<file path="config.mk">
export PLATFORM = ihp-sg13g2
export DESIGN_NAME = button_debouncer
export DESIGN_NICKNAME = d
export VERILOG_FILES = /design/src/rtl/button_debouncer.sv
export SDC_FILE = /design/constraint.sdc
export NUM_CORES = 1
export LEC_CHECK = 0
export BUFFER_PORTS_ARGS = -buffer_cell sg13g2_buf_2
export CORE_ASPECT_RATIO = 1.5
export CORE_MARGIN = 24
export CORE_UTILIZATION = 46
export DETAILED_ROUTE_END_ITERATION = 7
export PLACE_DENSITY = 0.67
export RECOVER_POWER = 50
export REMOVE_ABC_BUFFERS = 1
export SYNTH_ARGS = -nofsm -noshare
export SYNTH_HDL_FRONTEND = slang
export SYNTH_SLANG_ARGS = --single-unit
</file>
<file path="constraint.sdc">
create_clock -name clk -period 1.3 [get_ports clk]
set_input_delay 0.195 -clock clk [delete_from_list [all_inputs] [get_ports clk]]
set_output_delay 0.195 -clock clk [all_outputs]
set_load 0.01 [all_outputs]
</file>
<file path="src/rtl/button_debouncer.sv">
// rtl/button_debouncer.sv - per-channel synchronizer plus 4-state stable-count debounce FSM
module button_debouncer #(
    parameter int N             = 2,
    parameter int STABLE_CYCLES = 1000000
) (
    input  logic         clk,
    input  logic         rst,
    input  logic [N-1:0] btn_in,
    output logic [N-1:0] btn_out
);

    // Counter is wide enough to hold STABLE_CYCLES, but only ever reaches STABLE_CYCLES-1.
    localparam int            CW       = $clog2(STABLE_CYCLES + 1);
    localparam logic [CW-1:0] CNT_ZERO = '0;
    localparam logic [CW-1:0] CNT_ONE  = CW'(1);
    localparam logic [CW-1:0] CNT_LAST = CW'(STABLE_CYCLES - 1);

    // Bit 1 of the encoding is the accepted level, bit 0 marks a pending change.
    typedef enum logic [1:0] {
        LOW       = 2'b00,
        PEND_HIGH = 2'b01,
        HIGH      = 2'b10,
        PEND_LOW  = 2'b11
    } state_t;

    logic [N-1:0] sync1;
    logic [N-1:0] sync2;

    // Two-flop synchronizer for every raw button level before any decision logic.
    always_ff @(posedge clk or posedge rst) begin
        if (rst) begin
            sync1 <= '0;
            sync2 <= '0;
        end else begin
            sync1 <= btn_in;
            sync2 <= sync1;
        end
    end

    genvar i;
    generate
        for (i = 0; i < N; i++) begin : g_chan
            state_t        state;
            state_t        state_next;
            logic [CW-1:0] cnt;
            logic [CW-1:0] cnt_next;
            logic          out_q;
            logic          out_next;
            logic          s;

            assign s = sync2[i];

            // State and run-length counter registers; reset discards any pending change.
            always_ff @(posedge clk or posedge rst) begin
                if (rst) begin
                    state <= LOW;
                    cnt   <= CNT_ZERO;
                end else begin
                    state <= state_next;
                    cnt   <= cnt_next;
                end
            end

            // Next state: a sample that disagrees with the accepted level opens a pending
            // window, any agreeing sample inside it aborts the window and clears the count.
            always_comb begin
                state_next = state;
                cnt_next   = cnt;
                case (state)
                    LOW: begin
                        if (s) begin
                            state_next = PEND_HIGH;
                            cnt_next   = CNT_ONE;
                        end else begin
                            cnt_next   = CNT_ZERO;
                        end
                    end
                    PEND_HIGH: begin
                        if (!s) begin
                            state_next = LOW;
                            cnt_next   = CNT_ZERO;
                        end else if (cnt == CNT_LAST) begin
                            state_next = HIGH;
                            cnt_next   = CNT_ZERO;
                        end else begin
                            cnt_next   = cnt + CNT_ONE;
                        end
                    end
                    HIGH: begin
                        if (!s) begin
                            state_next = PEND_LOW;
                            cnt_next   = CNT_ONE;
                        end else begin
                            cnt_next   = CNT_ZERO;
                        end
                    end
                    PEND_LOW: begin
                        if (s) begin
                            state_next = HIGH;
                            cnt_next   = CNT_ZERO;
                        end else if (cnt == CNT_LAST) begin
                            state_next = LOW;
                            cnt_next   = CNT_ZERO;
                        end else begin
                            cnt_next   = cnt + CNT_ONE;
                        end
                    end
                    default: begin
                        state_next = LOW;
                        cnt_next   = CNT_ZERO;
                    end
                endcase
            end

            // Output decode of the upcoming state so the registered level changes on the
            // same edge that accepts the final stable sample.
            always_comb begin
                out_next = 1'b0;
                case (state_next)
                    HIGH, PEND_LOW: out_next = 1'b1;
                    default:        out_next = 1'b0;
                endcase
            end

            // Debounced level flop; btn_out comes straight from here.
            always_ff @(posedge clk or posedge rst) begin
                if (rst) begin
                    out_q <= 1'b0;
                end else begin
                    out_q <= out_next;
                end
            end

            assign btn_out[i] = out_q;
        end
    endgenerate

endmodule

</file>
After elaboration in Yosys (flattened, before gate mapping). Cells that the tools add are included.

Register bits after elaboration: 50. Bits in latches: 0. Memory bits (writable): 0. ROM bits: 0. Bits of input ports: 4. Output and inout port bits: 2. Word-level logic and storage cells: 54. Memories kept: 0.

Add/sub/neg operators: 2. Multipliers: 0. Divide/modulo/power cells: 0. Order comparisons: 0. Equal/unequal tests: 12. Shift operators: 0. Muxes and demuxes: 28. Bitwise operators: 0. Reductions and logical operators: 4.

Operators by type and width (count): $pmux W20 S4 (2); $mux W20 (6); $add A20 B1 Y20 const B (2); $eq A20 B20 Y1 const B (2); $mux W2 (12); $eq A2 B2 Y1 const B (8); $pmux W2 S4 (2); $mux W1 (6); $eq A2 B1 Y1 const B (2); $logic_not A2 Y1 (2); $reduce_or A2 Y1 (2).

Depth between registers and ports, before layout. Gate-level depths: netlist (run 1).

Depth in word-level cells: 7. Mapped depth: 6. Depth with buffers taken out: 4.

Least setup slack after synthesis (run 1). Ideal clock, no wire load.

Kind: register to register. Start: register g_chan[0].cnt[6]. End: register g_chan[0].cnt[18]. Library setup time: 0.139 ns. Arrival: 0.967 ns. Required time: 1.161 ns. Setup slack: 0.194 ns. Stages on the path, launching flop included: 6. Buffers on the path: 1. Clock period less this slack: 1.106 ns. Cells stage by stage: dfrbpq_1 -> nand4_1 -> buf_2 -> nor4_2 -> mux2_1 -> nor4_1.

Cells in the longest elaborated chain, start to end: 4. Elaborated cells on any way between the ends: 6. Classes of those cells: 1 x add/sub; 1 x eq/ne; 4 x mux.

RTL lines: start, declared (RTL line 45) `logic [CW-1:0] cnt;`; start signal, assigned (RTL line 60) `cnt <= cnt_next;`; $add A20 B1 Y20 or $eq A20 B20 Y1 (tied branches); $mux W20 (*) (RTL line 82, 101); $mux W20, on equally long branches (RTL line 98, 79); $pmux W20 S4 (*) (RTL line 69) `case (state)`; named net g_chan[0].cnt_next[18] (RTL line 46) `logic [CW-1:0] cnt_next;`.

Mark *: on every way through the listed nets, which the timed path passes. The rest lies on a longest branch.

Worst setup path in the final report (run 1).
Start: register g_chan[1].cnt[1]. End: register g_chan[1].cnt[19].

Cells in the longest elaborated chain, start to end: 4. Elaborated cells on any way between the ends: 6. Classes of those cells: 1 x add/sub; 1 x eq/ne; 4 x mux.

RTL lines (RTL line): start, declared (45); start signal, assigned (60); $add A20 B1 Y20 or $eq A20 B20 Y1 (tied branches); $mux W20 (*) (82, 101); $mux W20, on equally long branches (98, 79); $pmux W20 S4 (*) (69); named net g_chan[1].cnt_next[19] (46).

Marks and branches as above.

==> results of run 1 <==
-- placed cells by master, fill, tap and decap left out, drive strengths merged, types with 2 or more instances in the layout --
cell and instances:
a21o 2, a21oi 8, and2 4, and3 5
and4 4, buf 47, dfrbpq 48, inv 14
mux2 7, nand2 8, nand2b 2, nand3 10
nand4 14, nor2 30, nor3 12, nor4 20
or2 2, xnor2 21, xor2 10
-- routing by layer --
layer / wire, microns / share of wire [%]
Metal5: 0 / 0
Metal4: 185 / 3.0
Metal3: 2120 / 35
Metal2: 3790 / 62
-- sequential cells by signal, summed over array words and instances (netlist names) --
signal and count:
g_chan.cnt 40, g_chan.state 3, sync1 2, sync2 2
g_chan.out_q 1
-- stage by stage --
stage / utilization, % / instances / hold WS (ns)
3_5_place_dp: 50.1 / 255 / 0.184
3_3_place_gp: 50.1 / 255 / 0.184
2_1_floorplan: - / 223 / 0.184
5_1_grt: 52.1 / 270 / 0.0143
6_report: 52.1 / 270 / 0.0514
4_1_cts: 51.6 / 264 / 0.0385
-- path summary, 6_finish.rpt --
check                      slack (ns)              from  depth (start not counted)                end
min in group asynchronous        0.23               rst                          2   g_chan[0].cnt[5]
hold / removal                   0.05         btn_in[0]                          1           sync1[0]
hold reg to reg                  0.20          sync1[0]                          0           sync2[0]
setup / recovery                 0.09  g_chan[1].cnt[1]                          5  g_chan[1].cnt[19]
max in group asynchronous        0.55               rst                          4  g_chan[1].cnt[10]
setup reg to reg                 0.09  g_chan[1].cnt[1]                          5  g_chan[1].cnt[19]
-- power by group through the flow --
| stage | clock network (mW) | registers [mW] | logic, mW |
|---|---|---|---|
| after floorplan | 0 | 2.04 | 0.0301 |
| after global placement | 0 | 2.03 | 0.0570 |
| after detailed placement | 0 | 2.03 | 0.0578 |
| after CTS | 0.572 | 2.01 | 0.0583 |
| after global routing | 0.627 | 2.01 | 0.0638 |
| final | 0.552 | 2.01 | 0.0562 |
-- timing repair --
item	4_1_cts	5_1_grt
hold endpoints to repair	0	0
setup buffers	0	6
endpoints found under the setup margin	0	4
-- cell type report --
class	count	area, sq um
inverter	14	76.2
timing repair buffer	38	298
clock buffer	9	131
sequential	48	2350
multi-input combinational	161	1820
fill	505	4300
-- synth_stat cells --
cell	number	share of area, %
nor3_2	1	0.37
nor3_1	11	2.3
and4_1	3	1.0
nand2b_1	2	0.42
or4_1	1	0.33
nand2_1	8	1.3
nor4_2	7	3.5
nand4_1	14	3.5
xnor2_1	21	7.0
a21oi_1	8	1.7
nand3_1	10	2.1
a21o_1	2	0.58
buf_4	3	1.0
mux2_1	7	2.9
dfrbpq_1	48	54
and3_1	4	1.2
nor4_1	13	3.2
and4_2	1	0.37
and3_2	1	0.29
nor2_1	30	5.0
and2_1	4	0.83
or2_1	2	0.42
inv_1	14	1.7
buf_2	3	0.62
o21ai_1	1	0.21
xor2_1	10	3.3
buf_1	6	1.0
-- logic make-up after synthesis --
family	share of synthesized area, %
AND/OR/NAND/NOR	26.1
flip-flops	53.9
XOR/XNOR	10.3
buffers and inverters	4.36
AO/OA/AOI/OAI	2.45
multiplexers	2.91
==> results.cfg, run 1 <==
[global_routing]
top_usage_layer = Metal2
metal2_usage_pct = 12.5
grt-ovfl-total = 0
antenna_found_initial = 0
groute.layer.metal4.usage_pct = 0
grt.total_usage_pct = 4.26
first_global_vias = 1648
metal3_usage_pct = 5.26
grt_pass1_wl_microns = 10100
grt_max_degree = 9

[power_and_ir_drop]
power.total_mw = 2.62
combPwrFrac_pct = 2.1
power.internal_mw = 2.27
cellPowerDensity_nw_per_um2 = 559
switchingPower_mw = 0.344
ir_drop_uv = 3500
switching_share_pct = 13.2
p_leak_nw = 285
p_seq_share_pct = 76.7
clock_power_share_pct = 21.1

[floorplan]
io_pins = 6
dieArea_sq_um = 21300
taps = 0
die_w_microns = 128
die_h_microns = 167
start_util_pct = 48.6
rows = 30
core_sq_um = 8980

[clock_network]
cts_buffers = 9
clockRootBuffer = buf_4
cts.clk_slew.worst_paths_ns = 0.04
clock_latency_ns = 0.23
cts_tree = done
clk_path_buf_depth = 2
clock-sinks = 48
ctsResizeCount = 0
ctsHoldBuffers = 0
cts.htree.levels = 3

[yosys]
synth_area_per_cell_sq_um = 18.6
synth_seq_cells = 48
ys.warnings.count = 1
syn_inst = 235
syn-cell-area_sq_um = 4370
synth.distinct_cells = 27
ys_seq_area_share_pct = 53.9

[worst_setup_path]
critPathKind = flop to flop
slowest_stage = nand4_1
required_ns = 1.40
worstSetupEndpointType = flop
critical_path.max_stage_delay_ns = 0.29
cp_common_cell = nor4_2
cp_top_family = simple AND/OR/NAND/NOR gates
startpoint_type = flop
crit_fanout = 5
worstPathArrival_ns = 1.31
path_buf_inv = 1
cp_cell_sequence = nand4_1 -> nor4_2 -> buf_1 -> and3_1 -> nor4_2

[place]
gp_congestion = 0.472
place_ws_ns = 0.0899
hpwl_microns = 4600
io_buffers = 5
dpl_cell_area_sq_um = 4500

[final_layout]
antenna_cells = 0
drive_gt1_share_pct = 10.4
nNetsFinal = 276
area_growth_pct = 7.19
final_cell_area_sq_um = 4680

[sta]
fmax_mhz = 824
drv_fanout = 0
period_share_pct = 93.3
setup_slack_ns = 0.0870
hold_viol = 0
max_slew_margin_pct = 89.0
tns_ns = 0
finalMaxSlewViolations = 0
skew_ns = 0.00721
worst_slew_pin_slew_ns = 0.275
period_needed_ns = 1.21
setup_viol = 0

[worst_hold_path]
holdCritPathClass = primary input to flop

[detailed_routing]
drt-pass1-iter-count = 4
via_count = 1708
routed_wl_microns = 6090
via_per_inst = 6.33
drtIter0Drc = 158
wl_per_cell_microns = 22.6
drc = 0
postRouteAntennaNets = 0

[outcome]
status = completed

[flow_run]
cap_violations = 0
(Power assumes the default switching activity.)
==> run 2, diff against run 1 <==
REMOVE_ABC_BUFFERS = default   (was 1)
==> results.cfg, run 2 (synthesis results as in run 1) <==
[outcome]
status = completed

[worst_setup_path]
cp_top_family = simple AND/OR/NAND/NOR gates
slowest_stage = nor4_2
startpoint_type = flop
worstSetupEndpointType = flop
path_buf_inv = 0
critical_path.max_stage_delay_ns = 0.26
critPathKind = flop to flop
crit_fanout = 4
required_ns = 1.39
worstPathArrival_ns = 1.30
cp_cell_sequence = nand4_1 -> nor4_2 -> mux2_1 -> nor4_1

[sta]
worst_slew_pin_slew_ns = 0.277
period_needed_ns = 1.21
setup_viol = 0
hold_viol = 0
finalMaxSlewViolations = 0
rsz0062_at_grt = no
fmax_mhz = 827
setup_slack_ns = 0.0911
drv_fanout = 0
max_slew_margin_pct = 88.9
skew_ns = 0.00516
period_share_pct = 93.0
tns_ns = 0

[clock_network]
clk_path_buf_depth = 2
cts.clk_slew.worst_paths_ns = 0.04
cts_buffers = 9
ctsHoldBuffers = 0
clock_latency_ns = 0.23
clock-sinks = 48
cts.htree.levels = 3
clockRootBuffer = buf_4
cts_tree = done

[global_routing]
first_global_vias = 1653
grt-ovfl-total = 0
grt_max_degree = 9
grt.total_usage_pct = 4.20
antenna_found_initial = 0
grt_pass1_wl_microns = 10000

[detailed_routing]
wl_per_cell_microns = 23.1
drc = 0
route.metal4.wl_microns = 374
routed_wl_microns = 6050
drtIter0Drc = 94
routed.top_layer = Metal4
wl_metal2_microns = 3570
drt-pass1-iter-count = 4
postRouteAntennaNets = 0
via_per_inst = 6.72
via_count = 1761
metal3WireLength_microns = 2100

[floorplan]
taps = 0
rows = 30
dieArea_sq_um = 21300
core_sq_um = 8980
die_h_microns = 167
die_w_microns = 128
start_util_pct = 48.6
io_pins = 6

[place]
io_buffers = 5
hpwl_microns = 4620
gp_congestion = 0.472
dpl_cell_area_sq_um = 4500
place_ws_ns = 0.122

[final_layout]
utilization_pct = 51.5
antenna_cells = 0
layout_commonest_cell = dfrbpq_1
largest_register_ffs = 40
drive_gt1_share_pct = 9.92
top_regs = g_chan.cnt x40, g_chan.state x3
nFillCells = 505
final_cell_mix = 48 x dfrbpq_1, 30 x nor2_1, 24 x buf_1
max_flop_register = g_chan.cnt
area_growth_pct = 5.86
final_cell_area_sq_um = 4620
nNetsFinal = 268

[flow_run]
cap_violations = 0

[yosys]
syn_nets = 239

[power_and_ir_drop]
p_leak_nw = 288
cellPowerDensity_nw_per_um2 = 566
ir_drop_uv = 5250
power.total_mw = 2.62

[worst_hold_path]
holdCritPathClass = primary input to flop
-- run 2: changes by cell type in the layout (fill, tap and decap cells not counted), sizes merged --
cell	previous run	this run
buf	47	39
-- run 2: layout make-up --
type | instances | area (sq um) | share of cell area, %
Timing Repair Buffer | 30 | 229 | 4.95
Multi-Input combinational cell | 161 | 1830 | 39.7
Clock buffer | 9 | 131 | 2.83
Sequential cell | 48 | 2350 | 50.9
Inverter | 14 | 76.2 | 1.65
-- run 2: metrics by stage --
step | hold WS, ns | std cells
5_1_grt | 0.0214 | 262
4_1_cts | 0.0383 | 262
3_5_place_dp | 0.184 | 253
3_3_place_gp | 0.184 | 253
2_1_floorplan | 0.184 | 235
6_report | 0.0521 | 262
-- run 2: timing repair --
action,4_1_cts,5_1_grt
resized for setup,0,1
setup buffers,0,0
hold endpoints to repair,0,0
setup endpoints to repair,0,3
-- run 2: path summary, 6_finish.rpt --
check | slack [ns] | startpoint | endpoint | cells after the start
hold reg to reg | 0.20 | sync1[0] | sync2[0] | 0
min in group asynchronous | 0.28 | rst | g_chan[0].cnt[3] | 2
hold / removal | 0.05 | btn_in[0] | sync1[0] | 1
setup / recovery | 0.09 | g_chan[0].cnt[12] | g_chan[0].cnt[19] | 4
setup reg to reg | 0.09 | g_chan[0].cnt[12] | g_chan[0].cnt[19] | 4
max in group asynchronous | 0.50 | rst | g_chan[0].cnt[9] | 4
-- run 2: report_power, final --
group	switching [mW]	internal (mW)	total (mW)
clock	0.299	0.254	0.554
sequential	0.00751	2.00	2.01
combinational	0.0381	0.0158	0.0539
total	0.345	2.27	2.62
-- run 2: layer usage --
| metal | global-route usage [%] | up-vias |
|---|---|---|
| Metal5 | 0 | - |
| Metal4 | 0 | 0 |
| Metal3 | 5.02 | 77 |
| Metal2 | 12.6 | 770 |
| Metal1 | - | 914 |
-- run 2: worst reg2reg max path, stage delays in order, from the launching register on --
cell	delay (ns)
dfrbpq_1	0.22
nand4_1	0.25
nor4_2	0.26
mux2_1	0.21
nor4_1	0.12
